[config.mk]
export PLATFORM = asap7
export DESIGN_NAME = clock_setter
export DESIGN_NICKNAME = d
export VERILOG_FILES = /design/src/rtl/clock_pkg.sv /design/src/rtl/mod_step.sv /design/src/rtl/clock_setter.sv
export SDC_FILE = /design/constraint.sdc
export NUM_CORES = 1
export LEC_CHECK = 0
export ABC_CLOCK_PERIOD_IN_PS = 220
export BUFFER_PORTS_ARGS = -buffer_cell BUFx2_ASAP7_75t_R
export CAP_MARGIN = 15
export CORE_MARGIN = 3
export CORE_UTILIZATION = 52
export CORNER = TC
export CTS_BUF_LIST = BUFx4_ASAP7_75t_R BUFx8_ASAP7_75t_R
export CTS_CLUSTER_DIAMETER = 10
export DETAILED_ROUTE_END_ITERATION = 12
export GPL_TIMING_DRIVEN = 0
export PLACE_DENSITY = 0.86
export SLEW_MARGIN = 20
export SYNTH_ARGS = -nofsm -noshare
export SYNTH_HDL_FRONTEND = slang
export SYNTH_SLANG_ARGS = --single-unit
[constraint.sdc]
# times in ps, capacitances in fF
create_clock -name clock -period 220 [get_ports clock]
set_input_delay 44 -clock clock [delete_from_list [all_inputs] [get_ports clock]]
set_output_delay 44 -clock clock [all_outputs]
set_load 3 [all_outputs]
[src/rtl/clock_pkg.sv]
// Shared constants, state encoding and field codes for the clock setter.
// Holds field limits and the helper used to clamp captured inputs.
package clock_pkg;

  localparam logic [5:0] SEC_MAX  = 6'd59;
  localparam logic [5:0] MIN_MAX  = 6'd59;
  localparam logic [5:0] HOUR_MAX = 6'd23;

  typedef enum logic [2:0] {
    IDLE     = 3'd0,
    SET_HOUR = 3'd1,
    SET_MIN  = 3'd2,
    SET_SEC  = 3'd3,
    COMMIT_H = 3'd4,
    COMMIT_M = 3'd5,
    COMMIT_S = 3'd6
  } state_t;

  localparam logic [1:0] FLD_NONE = 2'd0;
  localparam logic [1:0] FLD_HOUR = 2'd1;
  localparam logic [1:0] FLD_MIN  = 2'd2;
  localparam logic [1:0] FLD_SEC  = 2'd3;

  function automatic logic [5:0] clamp(
    input logic [5:0] v,
    input logic [5:0] max
  );
    return (v > max) ? 6'd0 : v;
  endfunction

endpackage

[src/rtl/mod_step.sv]
// Combinational wrap-around up/down step of a field value.
// Ports: value/max in, inc/dec in, next out; inc+dec together holds.
module mod_step (
  input  logic [5:0] value,
  input  logic [5:0] max,
  input  logic       inc,
  input  logic       dec,
  output logic [5:0] next
);

  logic w_up;
  logic w_dn;

  assign w_up = inc & ~dec;
  assign w_dn = dec & ~inc;

  always_comb begin
    next = value;
    unique case (1'b1)
      w_up:    next = (value >= max) ? 6'd0 : value + 6'd1;
      w_dn:    next = (value == 6'd0 || value > max)
                      ? max : value - 6'd1;
      default: next = value;
    endcase
  end

endmodule

[src/rtl/clock_setter.sv]
// Interactive time-setting FSM: edits shadow hour/min/sec, then loads them.
// Ports: clock/reset, btn_* pulses, cur_* live time, data/load/enable/busy/field.
module clock_setter
  import clock_pkg::*;
(
  input  logic       clock,
  input  logic       reset,
  input  logic       btn_mode,
  input  logic       btn_inc,
  input  logic       btn_dec,
  input  logic       btn_cancel,
  input  logic [5:0] cur_sec,
  input  logic [5:0] cur_min,
  input  logic [4:0] cur_hour,
  output logic [5:0] data1,
  output logic [5:0] data2,
  output logic [5:0] data3,
  output logic       load1,
  output logic       load2,
  output logic       load3,
  output logic       enable,
  output logic       busy,
  output logic [1:0] field
);

  state_t     r_state;
  state_t     w_state_nxt;
  logic [5:0] r_sec;
  logic [5:0] r_min;
  logic [5:0] r_hour;

  logic       w_act;
  logic       w_capture;
  logic       w_h_inc;
  logic       w_h_dec;
  logic       w_m_inc;
  logic       w_m_dec;
  logic       w_s_inc;
  logic       w_s_dec;
  logic [5:0] w_hour_nxt;
  logic [5:0] w_min_nxt;
  logic [5:0] w_sec_nxt;

  // inc/dec only act when neither mode nor cancel is pressed
  assign w_act     = ~btn_mode & ~btn_cancel;
  assign w_capture = (r_state == IDLE) & btn_mode;

  assign w_h_inc = btn_inc & w_act & (r_state == SET_HOUR);
  assign w_h_dec = btn_dec & w_act & (r_state == SET_HOUR);
  assign w_m_inc = btn_inc & w_act & (r_state == SET_MIN);
  assign w_m_dec = btn_dec & w_act & (r_state == SET_MIN);
  assign w_s_inc = btn_inc & w_act & (r_state == SET_SEC);
  assign w_s_dec = btn_dec & w_act & (r_state == SET_SEC);

  mod_step u_hour (
    .value (r_hour),
    .max   (HOUR_MAX),
    .inc   (w_h_inc),
    .dec   (w_h_dec),
    .next  (w_hour_nxt)
  );

  mod_step u_min (
    .value (r_min),
    .max   (MIN_MAX),
    .inc   (w_m_inc),
    .dec   (w_m_dec),
    .next  (w_min_nxt)
  );

  mod_step u_sec (
    .value (r_sec),
    .max   (SEC_MAX),
    .inc   (w_s_inc),
    .dec   (w_s_dec),
    .next  (w_sec_nxt)
  );

  always_ff @(posedge clock or negedge reset) begin
    if (!reset) begin
      r_state <= IDLE;
      r_hour  <= 6'd0;
      r_min   <= 6'd0;
      r_sec   <= 6'd0;
    end else begin
      r_state <= w_state_nxt;
      if (w_capture) begin
        r_hour <= clamp({1'b0, cur_hour}, HOUR_MAX);
        r_min  <= clamp(cur_min, MIN_MAX);
        r_sec  <= clamp(cur_sec, SEC_MAX);
      end else begin
        r_hour <= w_hour_nxt;
        r_min  <= w_min_nxt;
        r_sec  <= w_sec_nxt;
      end
    end
  end

  // cancel takes priority over mode in every SET_* state
  always_comb begin
    w_state_nxt = r_state;
    unique case (r_state)
      IDLE: begin
        if (btn_mode) w_state_nxt = SET_HOUR;
      end
      SET_HOUR: begin
        if (btn_cancel)    w_state_nxt = IDLE;
        else if (btn_mode) w_state_nxt = SET_MIN;
      end
      SET_MIN: begin
        if (btn_cancel)    w_state_nxt = IDLE;
        else if (btn_mode) w_state_nxt = SET_SEC;
      end
      SET_SEC: begin
        if (btn_cancel)    w_state_nxt = IDLE;
        else if (btn_mode) w_state_nxt = COMMIT_H;
      end
      COMMIT_H: w_state_nxt = COMMIT_M;
      COMMIT_M: w_state_nxt = COMMIT_S;
      COMMIT_S: w_state_nxt = IDLE;
      default:  w_state_nxt = IDLE;
    endcase
  end

  always_comb begin
    load1  = 1'b0;
    load2  = 1'b0;
    load3  = 1'b0;
    enable = 1'b0;
    field  = FLD_NONE;
    unique case (r_state)
      IDLE:     enable = 1'b1;
      SET_HOUR: field  = FLD_HOUR;
      SET_MIN:  field  = FLD_MIN;
      SET_SEC:  field  = FLD_SEC;
      COMMIT_H: load3  = 1'b1;
      COMMIT_M: load2  = 1'b1;
      COMMIT_S: load1  = 1'b1;
      default:  enable = 1'b1;
    endcase
  end

  assign busy  = ~enable;
  assign data1 = r_sec;
  assign data2 = r_min;
  assign data3 = r_hour;

endmodule

==> results.md, run 1 <==
* Status: complete, but fails checks
* Failing checks: negative setup slack
* Final ANT Viol Nets at 0
* Seq/Total Area, Yosys at 23.3%
* Tmin final at 262 ps
* # port buffers at 45
* CP endpoint kind: output port
* CP peak stage delay at roughly 65 ps
* CP startpoint kind: flop
* RSZ-0062 raised after global routing: yes
* Initial drt markers at 82
* Mapped cell area at 32.5 sq um
* Slowest cell on crit path: DFFASRHQNx1
* Core Util, Final at between 70% and 80%
* Worst slew pin tran at approximately 93 ps
* Die H at between 10 and 15 um
* Vias in the first global route at between 2000 and 3000
* Share of cells above drive strength 1 at 57.5%
* Final setup violation count at 27
* Vias per cell at between 6 and 7
* Ant diodes at 0
* Final Skew at ~2.6 ps
* Synth Register Bits at 20
* Slew headroom at 71.0%
* Clk pwr share at 3.6%
* Max Root-Sink Buffers at 2
* Layout area overhead at 40.8%
* Count of mapped cells out of synthesis at approximately 260
* Req. time, crit path at 176 ps
* Clock sink total at 20
* Combinational Power Share at between 80% and 90%
* Switch Pwr at around 0.64 mW
* Final worst slack at -41.7 ps
* Final Wtd Congestion at approximately 0.57
* Critical path fanouts, max at 10
* DP Area at 38.8 sq um
* Routed wl M3 at slightly above 400 um
* Post-DR wirelength/cell at about 2 um
* Row count at 28
* Area used by multi-input combinational logic at between 20 and 25 sq um
* First-pass GRT wire length at 1340 um
* Post-synth top cells: INVx1, OA21x2, DFFASRHQNx1
* Vias after detailed routing at about 2900
* Most common cell in the netlist: INVx1
* WP buf/inv at 3
* Critical path type: reg2out
* Placement Setup Slack at -36.2 ps
* Final hold vios at 0
* Switch share at ~40%
* Nets@finish at ~400
* Fill count at around 300
* # Max-Cap Violations at 0
* Final wirelength at between 800 and 900 um
* Drc violations at 0
* P_int at 0.950 mW
* Cts hold-fix bufs at 0
* Clock latency at the later pin of the worst-skew pair at around 52 ps
* H-tree levels at 1
* Fin crit share at 119%
* Hold crit path type: in2async
* Top-area cell type share of the netlist area at 23.3%
* Crit-path cells: BUFx6f, AND3x1, AOI21x1, INVx1, BUFx3
* WL M4 at 115 um
* Final slew viol count at 0
* CTS clk-pin slew, worst paths at ~23 ps
* Num ports at 48
* Mapped Avg Cell Area at between 0.1 and 0.15 sq um
* Wl on M2 at approximately 300 um
* DIE AREA at approximately 190 sq um
* CP top delay family: flip-flops
* Die Wd at between 10 and 15 um
* Starting Density at a little over half
* Pin count of the biggest net entering global routing at 21
* Reg area at approximately 7.6 sq um
* Root buf cell: BUFx4
* Worst EP arrival at 218 ps
* Pwr Density at between 30000 and 40000 mW/mm^2
* DR pass1 iterations at 4
* Largest cells by area after synthesis: DFFASRHQNx1, OA21x2, XNOR2x2
* Ys async rst share at 100%
* Global route total overflow at 0
* Main flop type after synthesis: DFFASRHQNx1
* Total track usage at between 5 and 6%
* Cell taking the most area after synthesis: DFFASRHQNx1
* DP Wirelength at between 600 and 700 um
* Flop pwr share at approximately 14%
* Fmax at 3820 MHz
* Final Cell Area at 45.8 sq um
* Leakage at 41.2 nW
* Core area at slightly below 60 sq um
* CTS Buf Count at 3
* Clock tree from TritonCTS: built
* Max VDD drop at approximately 0.0073 V
* Synth unique cells at 42
* Yosys warnings at 1
[cells by family (layout without fill, tap and decap cells)]
kind of cell / count (synthesis) / after routing / share of synthesized area (%)
simple gates: 87 / 87 / 26.6
compound gates: 84 / 84 / 30.6
buf+inv: 49 / 143 / 10.8
flops: 20 / 20 / 23.3
xor+xnor: 17 / 17 / 8.47
other cells: 2 / 21 / 0.269
[registers in the layout, summed over array words and instances, names as in the netlist]
| signal | count |
|---|---|
| r_state | 3 |
| data3 | 5 |
| data2 | 6 |
| data1 | 6 |
[power groups by stage]
stage,sequential [mW],clock (mW),combinational [mW]
CTS,0.225,0.0594,1.25
finish,0.226,0.0577,1.31
global placement,0.234,0,0.993
global route,0.229,0.0617,1.36
detailed placement,0.236,0,1.00
floorplan,0.230,0,0.856
[metrics by stage]
step           hold slack (ps)  std cells  TNS [ps]  total power, mW
5_1_grt                   2.78        428      -960             1.65
4_1_cts                   2.10        424      -713             1.54
3_3_place_gp              61.0        379      -448             1.23
6_report                 0.585        428      -777             1.59
3_5_place_dp              61.4        379      -503             1.24
2_1_floorplan             22.8        278      -238             1.09
[worst paths after layout]
check / startpoint / endpoint / slack [ps] / depth (start not counted)
worst max-delay path: r_state[1]$_DFFE_PN0P_ / enable / -42 / 5
worst min-delay path: reset / data2[0]$_DFFE_PN0P_ / 0.6 / 1
worst max register to register: r_state[0]$_DFFE_PN0P_ / data3[2]$_DFFE_PN0P_ / -41 / 6
worst min register to register: data1[3]$_DFFE_PN0P_ / data1[3]$_DFFE_PN0P_ / 90 / 3
max in group asynchronous: reset / data1[2]$_DFFE_PN0P_ / 196 / 1
min in group clock: cur_sec[0] / data1[0]$_DFFE_PN0P_ / 15 / 3
[layout by cell type, fill, tap and decap left out, drive strengths merged, types with 5 or more instances in the layout]
cell type	n
OA21	25
AO22	6
INV	29
OR3	18
AND3	19
NAND2	11
AO21	17
TIEHI	20
OAI21	5
OR2	6
DFFASRHQN	20
AOI21	5
AND2	9
AOI211	5
XNOR2	13
BUF	114
NOR2	10
OR4	6
AO32	8
[per-layer routing]
layer | up-vias | share of wire, % | global-route usage [%]
M6 | 0 | 0 | 0
M2 | 1569 | 34 | 11.1
M3 | 214 | 47 | 10.2
M4 | 37 | 13 | 2.44
M7 | - | 0 | 0
M1 | 1121 | - | -
M5 | 2 | 5.7 | 2.00
[timing repair]
action                                  4_1_cts  5_1_grt
endpoints found under the setup margin       41       39
cloned                                        2        0
pin swaps                                    10        8
resized for setup                            62       18
hold endpoints to repair                      0        0
setup buffers                                41        4
[final cells by class]
type	instances	share of cell area (%)
multi-input combinational	188	47.5
timing repair buffer	91	19.7
sequential	20	16.5
buffer	20	6.30
tap	56	3.56
inverter	28	3.53
tie	21	2.00
clock buffer	3	0.668
timing repair inverter	1	0.159
Power figures use the tool's default switching activity.
==> run 2, diff against run 1 <==
- CORE_UTILIZATION: 52 -> 30
- PLACE_DENSITY: 0.86 -> 0.58
==> run 2 against run 1 <==
Net effect: clock skew up 0.80 ps; the flow finishes with violations (negative hold slack, negative setup slack); routed wire length up 5.9%; via count fell by 2.8%; global-route usage decreased by 1.3 points; final cell count increased by 3.3%; critical endpoint unchanged.
==> results.md, run 2 (same netlist as run 1, synthesis figures left out) <==
* Fill count at between 500 and 600
* Die Wd at 16.4 um
* Worst EP arrival at approximately 220 ps
* Final hold vios at 3
* DR pass1 iterations at 4
* First-pass GRT wire length at 1390 um
* CTS Buf Count at 3
* Drc violations at 0
* # port buffers at 45
* Num ports at 48
* Nets@finish at slightly below 400
* Total track usage at 4.01%
* Clock latency at the later pin of the worst-skew pair at around 54 ps
* # Max-Cap Violations at 0
* Combinational Power Share at around 80%
* Final slew viol count at 0
* Die H at roughly 16 um
* Post-DR wirelength/cell at roughly 2.1 um
* Placement Setup Slack at -37.0 ps
* Final wirelength at around 910 um
* DP Wirelength at ~680 um
* Leakage at around 40 nW
* RSZ-0062 raised after global routing: yes
* P_int at between 0.9 and 1 mW
* Vias per cell at approximately 6.5
* Hold crit path type: in2async
* CTS clk-pin slew, worst paths at about 25 ps
* Tmin final at 269 ps
* Min Hold Slack at -0.823 ps
* Failing checks: negative hold slack, negative setup slack
* Final setup violation count at 28
* Final ANT Viol Nets at 0
* Fin crit share at 122%
* Commonest non-fill, non-tap cell in the layout: BUFx3
* Cts hold-fix bufs at 0
* Vias after detailed routing at 2862
* Max VDD drop at around 0.0085 V
* Status: complete, but fails checks
* Setup total negative slack at -823 ps
* Clock tree from TritonCTS: built
* Slew headroom at 69.7%
* Switch share at 40.3%
* Commonest non-fill, non-tap cells in the layout: BUFx3, BUFx6f, BUFx2
* Layout area overhead at 41.0%
* CP endpoint kind: output port
* CP startpoint kind: flop
* H-tree levels at 1
* Switch Pwr at ~0.64 mW
* Pwr Density at 34400 mW/mm^2
* Core area at about 100 sq um
* Clk pwr share at slightly below 4%
* DIE AREA at 269 sq um
* Fmax at 3720 MHz
* Starting Density at between 30% and 40%
* Global route total overflow at 0
* Final worst slack at -49.0 ps
* Initial drt markers at 100
* Req. time, crit path at about 180 ps
* Max Root-Sink Buffers at 2
* Final Skew at about 3.4 ps
* Clock sink total at 20
* Area used by multi-input combinational logic at between 20 and 25 sq um
* Row count at 37
* Share of cells above drive strength 1 at 57.3%
* Ant diodes at 0
* Pin count of the biggest net entering global routing at 21
* Worst slew pin tran at roughly 97 ps
* Critical path type: reg2out
* Final Wtd Congestion at around 0.55
* Reg area at between 7 and 8 sq um
* Root buf cell: BUFx4
* Critical path fanouts, max at 3
* Total Power at about 1.6 mW
* Vias in the first global route at around 2700
* Flop pwr share at between 10% and 20%
-- run 2: power by group through the flow --
stage | Combinational, mW | Clock [mW] | Sequential, mW
2_1_floorplan | 0.856 | 0 | 0.230
3_3_place_gp | 1.01 | 0 | 0.234
3_5_place_dp | 1.01 | 0 | 0.235
4_1_cts | 1.22 | 0.0622 | 0.226
5_1_grt | 1.35 | 0.0647 | 0.230
6_report | 1.29 | 0.0616 | 0.226
-- run 2: through the flow --
step	area [sq um]	hold WS [ps]	util, %	cells
6_report	45.9	-0.823	44.3	442
4_1_cts	44.3	2.33	42.8	435
3_3_place_gp	39.3	62.3	38.0	397
3_5_place_dp	39.3	63.4	38.0	397
5_1_grt	45.9	1.86	44.3	442
2_1_floorplan	33.9	22.8	-	278
-- run 2: worst max-delay path: stages, from the launching register on --
cell and delay (ps):
DFFASRHQNx1 73, BUFx6f 26, AND3x1 27, AOI21x1 12
INVx1 12, BUFx3 21
-- run 2: routing by layer --
layer | wire (um) | track usage, %
M5 | 43 | 1.03
M3 | 445 | 8.30
M2 | 341 | 8.26
M7 | 0 | 0
M4 | 84 | 1.79
M6 | 0 | 0
-- run 2: worst paths after layout --
path / startpoint / to / slack [ps] / cells past startpoint
max: r_state[2]$_DFFE_PN0P_ / enable / -49 / 5
min: reset / data3[3]$_DFFE_PN0P_ / -0.8 / 1
max reg2reg: r_state[2]$_DFFE_PN0P_ / data1[5]$_DFFE_PN0P_ / -44 / 6
min reg2reg: data1[0]$_DFFE_PN0P_ / data1[0]$_DFFE_PN0P_ / 77 / 2
max in group asynchronous: reset / data2[3]$_DFFE_PN0P_ / 195 / 1
min in group clock: cur_sec[0] / data1[0]$_DFFE_PN0P_ / 11 / 3
-- run 2: repair_timing --
action,CTS,global route
gates cloned,2,0
setup buffers,33,7
resized for setup,57,25
setup endpoints to repair,41,40
pin swaps,12,7
-- run 2: final cells by class --
type / count / share of cell area (%)
inverter: 28 / 3.43
multi-input combinational: 188 / 47.3
sequential: 20 / 16.5
timing repair buffer: 87 / 18.8
tap: 74 / 4.70
buffer: 21 / 6.64
tie: 21 / 2.00
clock buffer: 3 / 0.667
==> run 3, diff against run 2 <==
- BUFFER_PORTS_ARGS: -buffer_cell BUFx2_ASAP7_75t_R -> unset
- CORE_UTILIZATION: 30 -> 59
- DONT_BUFFER_PORTS: unset -> 1
- PLACE_DENSITY: 0.58 -> 0.86
==> run 3 against run 2 <==
Net effect: largest power group unchanged; largest cell class unchanged; non-clock buffer count decreased by 47; fmax increased by 3.1%; die area decreased by 33%; the flow finishes with violations (negative setup slack); critical path depth decreased by 1; clock power decreased by 3.9%.
==> results.md, run 3 (same netlist as run 1, synthesis figures left out) <==
* Final setup violation count at 24
* WP buf/inv at 2
* CP startpoint kind: flop
* Final wirelength at between 800 and 900 um
* Final Skew at 2.46 ps
* Vias per cell at 7.26
* Area used by multi-input combinational logic at 22.0 sq um
* H-tree levels at 1
* CTS Buf Count at 3
* Tmin final at roughly 260 ps
* Ant diodes at 0
* Critical path fanouts, max at 4
* Starting Density at 62.7%
* Min Hold Slack at a little over 4 ps
* Crit-path cells: BUFx6f, AND3x1, AOI21x1, INVx2
* DIE AREA at approximately 180 sq um
* DP Wirelength at 609 um
* Status: complete, but fails checks
* Req. time, crit path at about 180 ps
* Total Power at around 1.4 mW
* Hold crit path type: in2reg
* Final slew viol count at 0
* Slew headroom at a little under three quarters
* Placement Setup Slack at -34.5 ps
* Fmax at 3830 MHz
* Setup total negative slack at -655 ps
* Drc violations at 0
* Clock sink total at 20
* Worst EP arrival at between 200 and 250 ps
* Row count at 26
* CP top delay family: flip-flops
* Final worst slack at -40.8 ps
* Global route total overflow at 0
* CTS clk-pin slew, worst paths at roughly 23 ps
* Critical path type: reg2out
* Final Wtd Congestion at about 0.57
* Layout area overhead at 25.5%
* Die H at 13.4 um
* Failing checks: negative setup slack
* Final hold vios at 0
* Pin count of the biggest net entering global routing at 21
* Leakage at ~34 nW
* Commonest non-fill, non-tap cells in the layout: BUFx3, OA21x2, BUFx6f
* Nets@finish at between 300 and 400
* Fin crit share at 119%
* Die Wd at approximately 13 um
* Clock latency at the later pin of the worst-skew pair at approximately 53 ps
* Core area at a little over 50 sq um
* Share of cells above drive strength 1 at between 40% and 50%
* CP endpoint kind: output port
* First-pass GRT wire length at about 1200 um
* Worst slew pin tran at between 90 and 100 ps
* # port buffers at 0
* Num ports at 48
* Pwr Density at about 35000 mW/mm^2
* Root buf cell: BUFx4
* Reg area at roughly 7.6 sq um
* Max Root-Sink Buffers at 2
* Total track usage at about 5.3%
* Fill count at around 240
* Vias in the first global route at ~2400
* Vias after detailed routing at 2708
* Final ANT Viol Nets at 0
* CP peak stage delay at 71 ps
* DR pass1 iterations at 4
* Commonest non-fill, non-tap cell in the layout: BUFx3
* # Max-Cap Violations at 0
* Clock tree from TritonCTS: built
* Initial drt markers at between 100 and 150
* Final Cell Area at between 40 and 50 sq um
* Slowest cell on crit path: DFFASRHQNx1
* Post-DR wirelength/cell at 2.23 um
* DP Area at 35.4 sq um
* RSZ-0062 raised after global routing: yes
* Max VDD drop at between 0.006 and 0.007 V
## run 3: what timing repair did
action | in CTS | in global routing
hold buffers | 2 | 1
cloned | 1 | 1
pin swaps | 20 | 14
setup buffers | 27 | 9
gates resized for setup | 31 | 14
endpoints found under the setup margin | 27 | 28
endpoints found under the hold margin | 21 | 2
## run 3: per-stage QoR
stage               cells  util (%)
floorplan             278         -
global placement      330      68.2
detailed placement    330      68.2
CTS                   362      75.8
global route          373      78.6
finish                373      78.6
## run 3: where the power goes
part | switching [mW] | internal, mW | total [mW]
Sequential | 0.0423 | 0.182 | 0.224
Combinational | 0.530 | 0.616 | 1.15
Clock | 0.0342 | 0.0250 | 0.0592
## run 3: worst reg2reg max path, stage delays in order, from the launching register on
cell,delay (ps)
DFFASRHQNx1,69
BUFx6f,24
AND4x2,42
BUFx6f,25
OA21x2,31
AO221x1,30
OA21x2,21
## run 3: cell type report
cell class / count / share of cell area (%)
multi-input cells: 188 / 53.9
clock buffers: 3 / 0.750
plain buffers: 20 / 6.96
inverters: 28 / 3.64
well taps: 52 / 3.71
tie cells: 21 / 2.25
flip-flops and latches: 20 / 18.6
repair buffers: 41 / 10.2
## run 3: final timing paths
check,from,end,slack [ps],cells past startpoint
setup / recovery,r_state[0]$_DFFE_PN0P_,enable,-41,4
hold / removal,btn_cancel,r_state[1]$_DFFE_PN0P_,4,2
setup reg to reg,r_state[0]$_DFFE_PN0P_,data1[1]$_DFFE_PN0P_,-36,6
hold reg to reg,data1[0]$_DFFE_PN0P_,data1[0]$_DFFE_PN0P_,79,2
max in group asynchronous,reset,data2[5]$_DFFE_PN0P_,180,2
min in group asynchronous,reset,data2[0]$_DFFE_PN0P_,14,2
## run 3: per-layer routing
layer	up-vias	part of all wire [%]	wire (um)	global-route usage (%)
M7	-	0	0	0
M6	0	0	0	0
M5	0	7.2	60	2.34
M4	34	13	111	2.24
M3	206	48	402	10.6
M2	1447	31	258	10.6
M1	1021	-	-	-
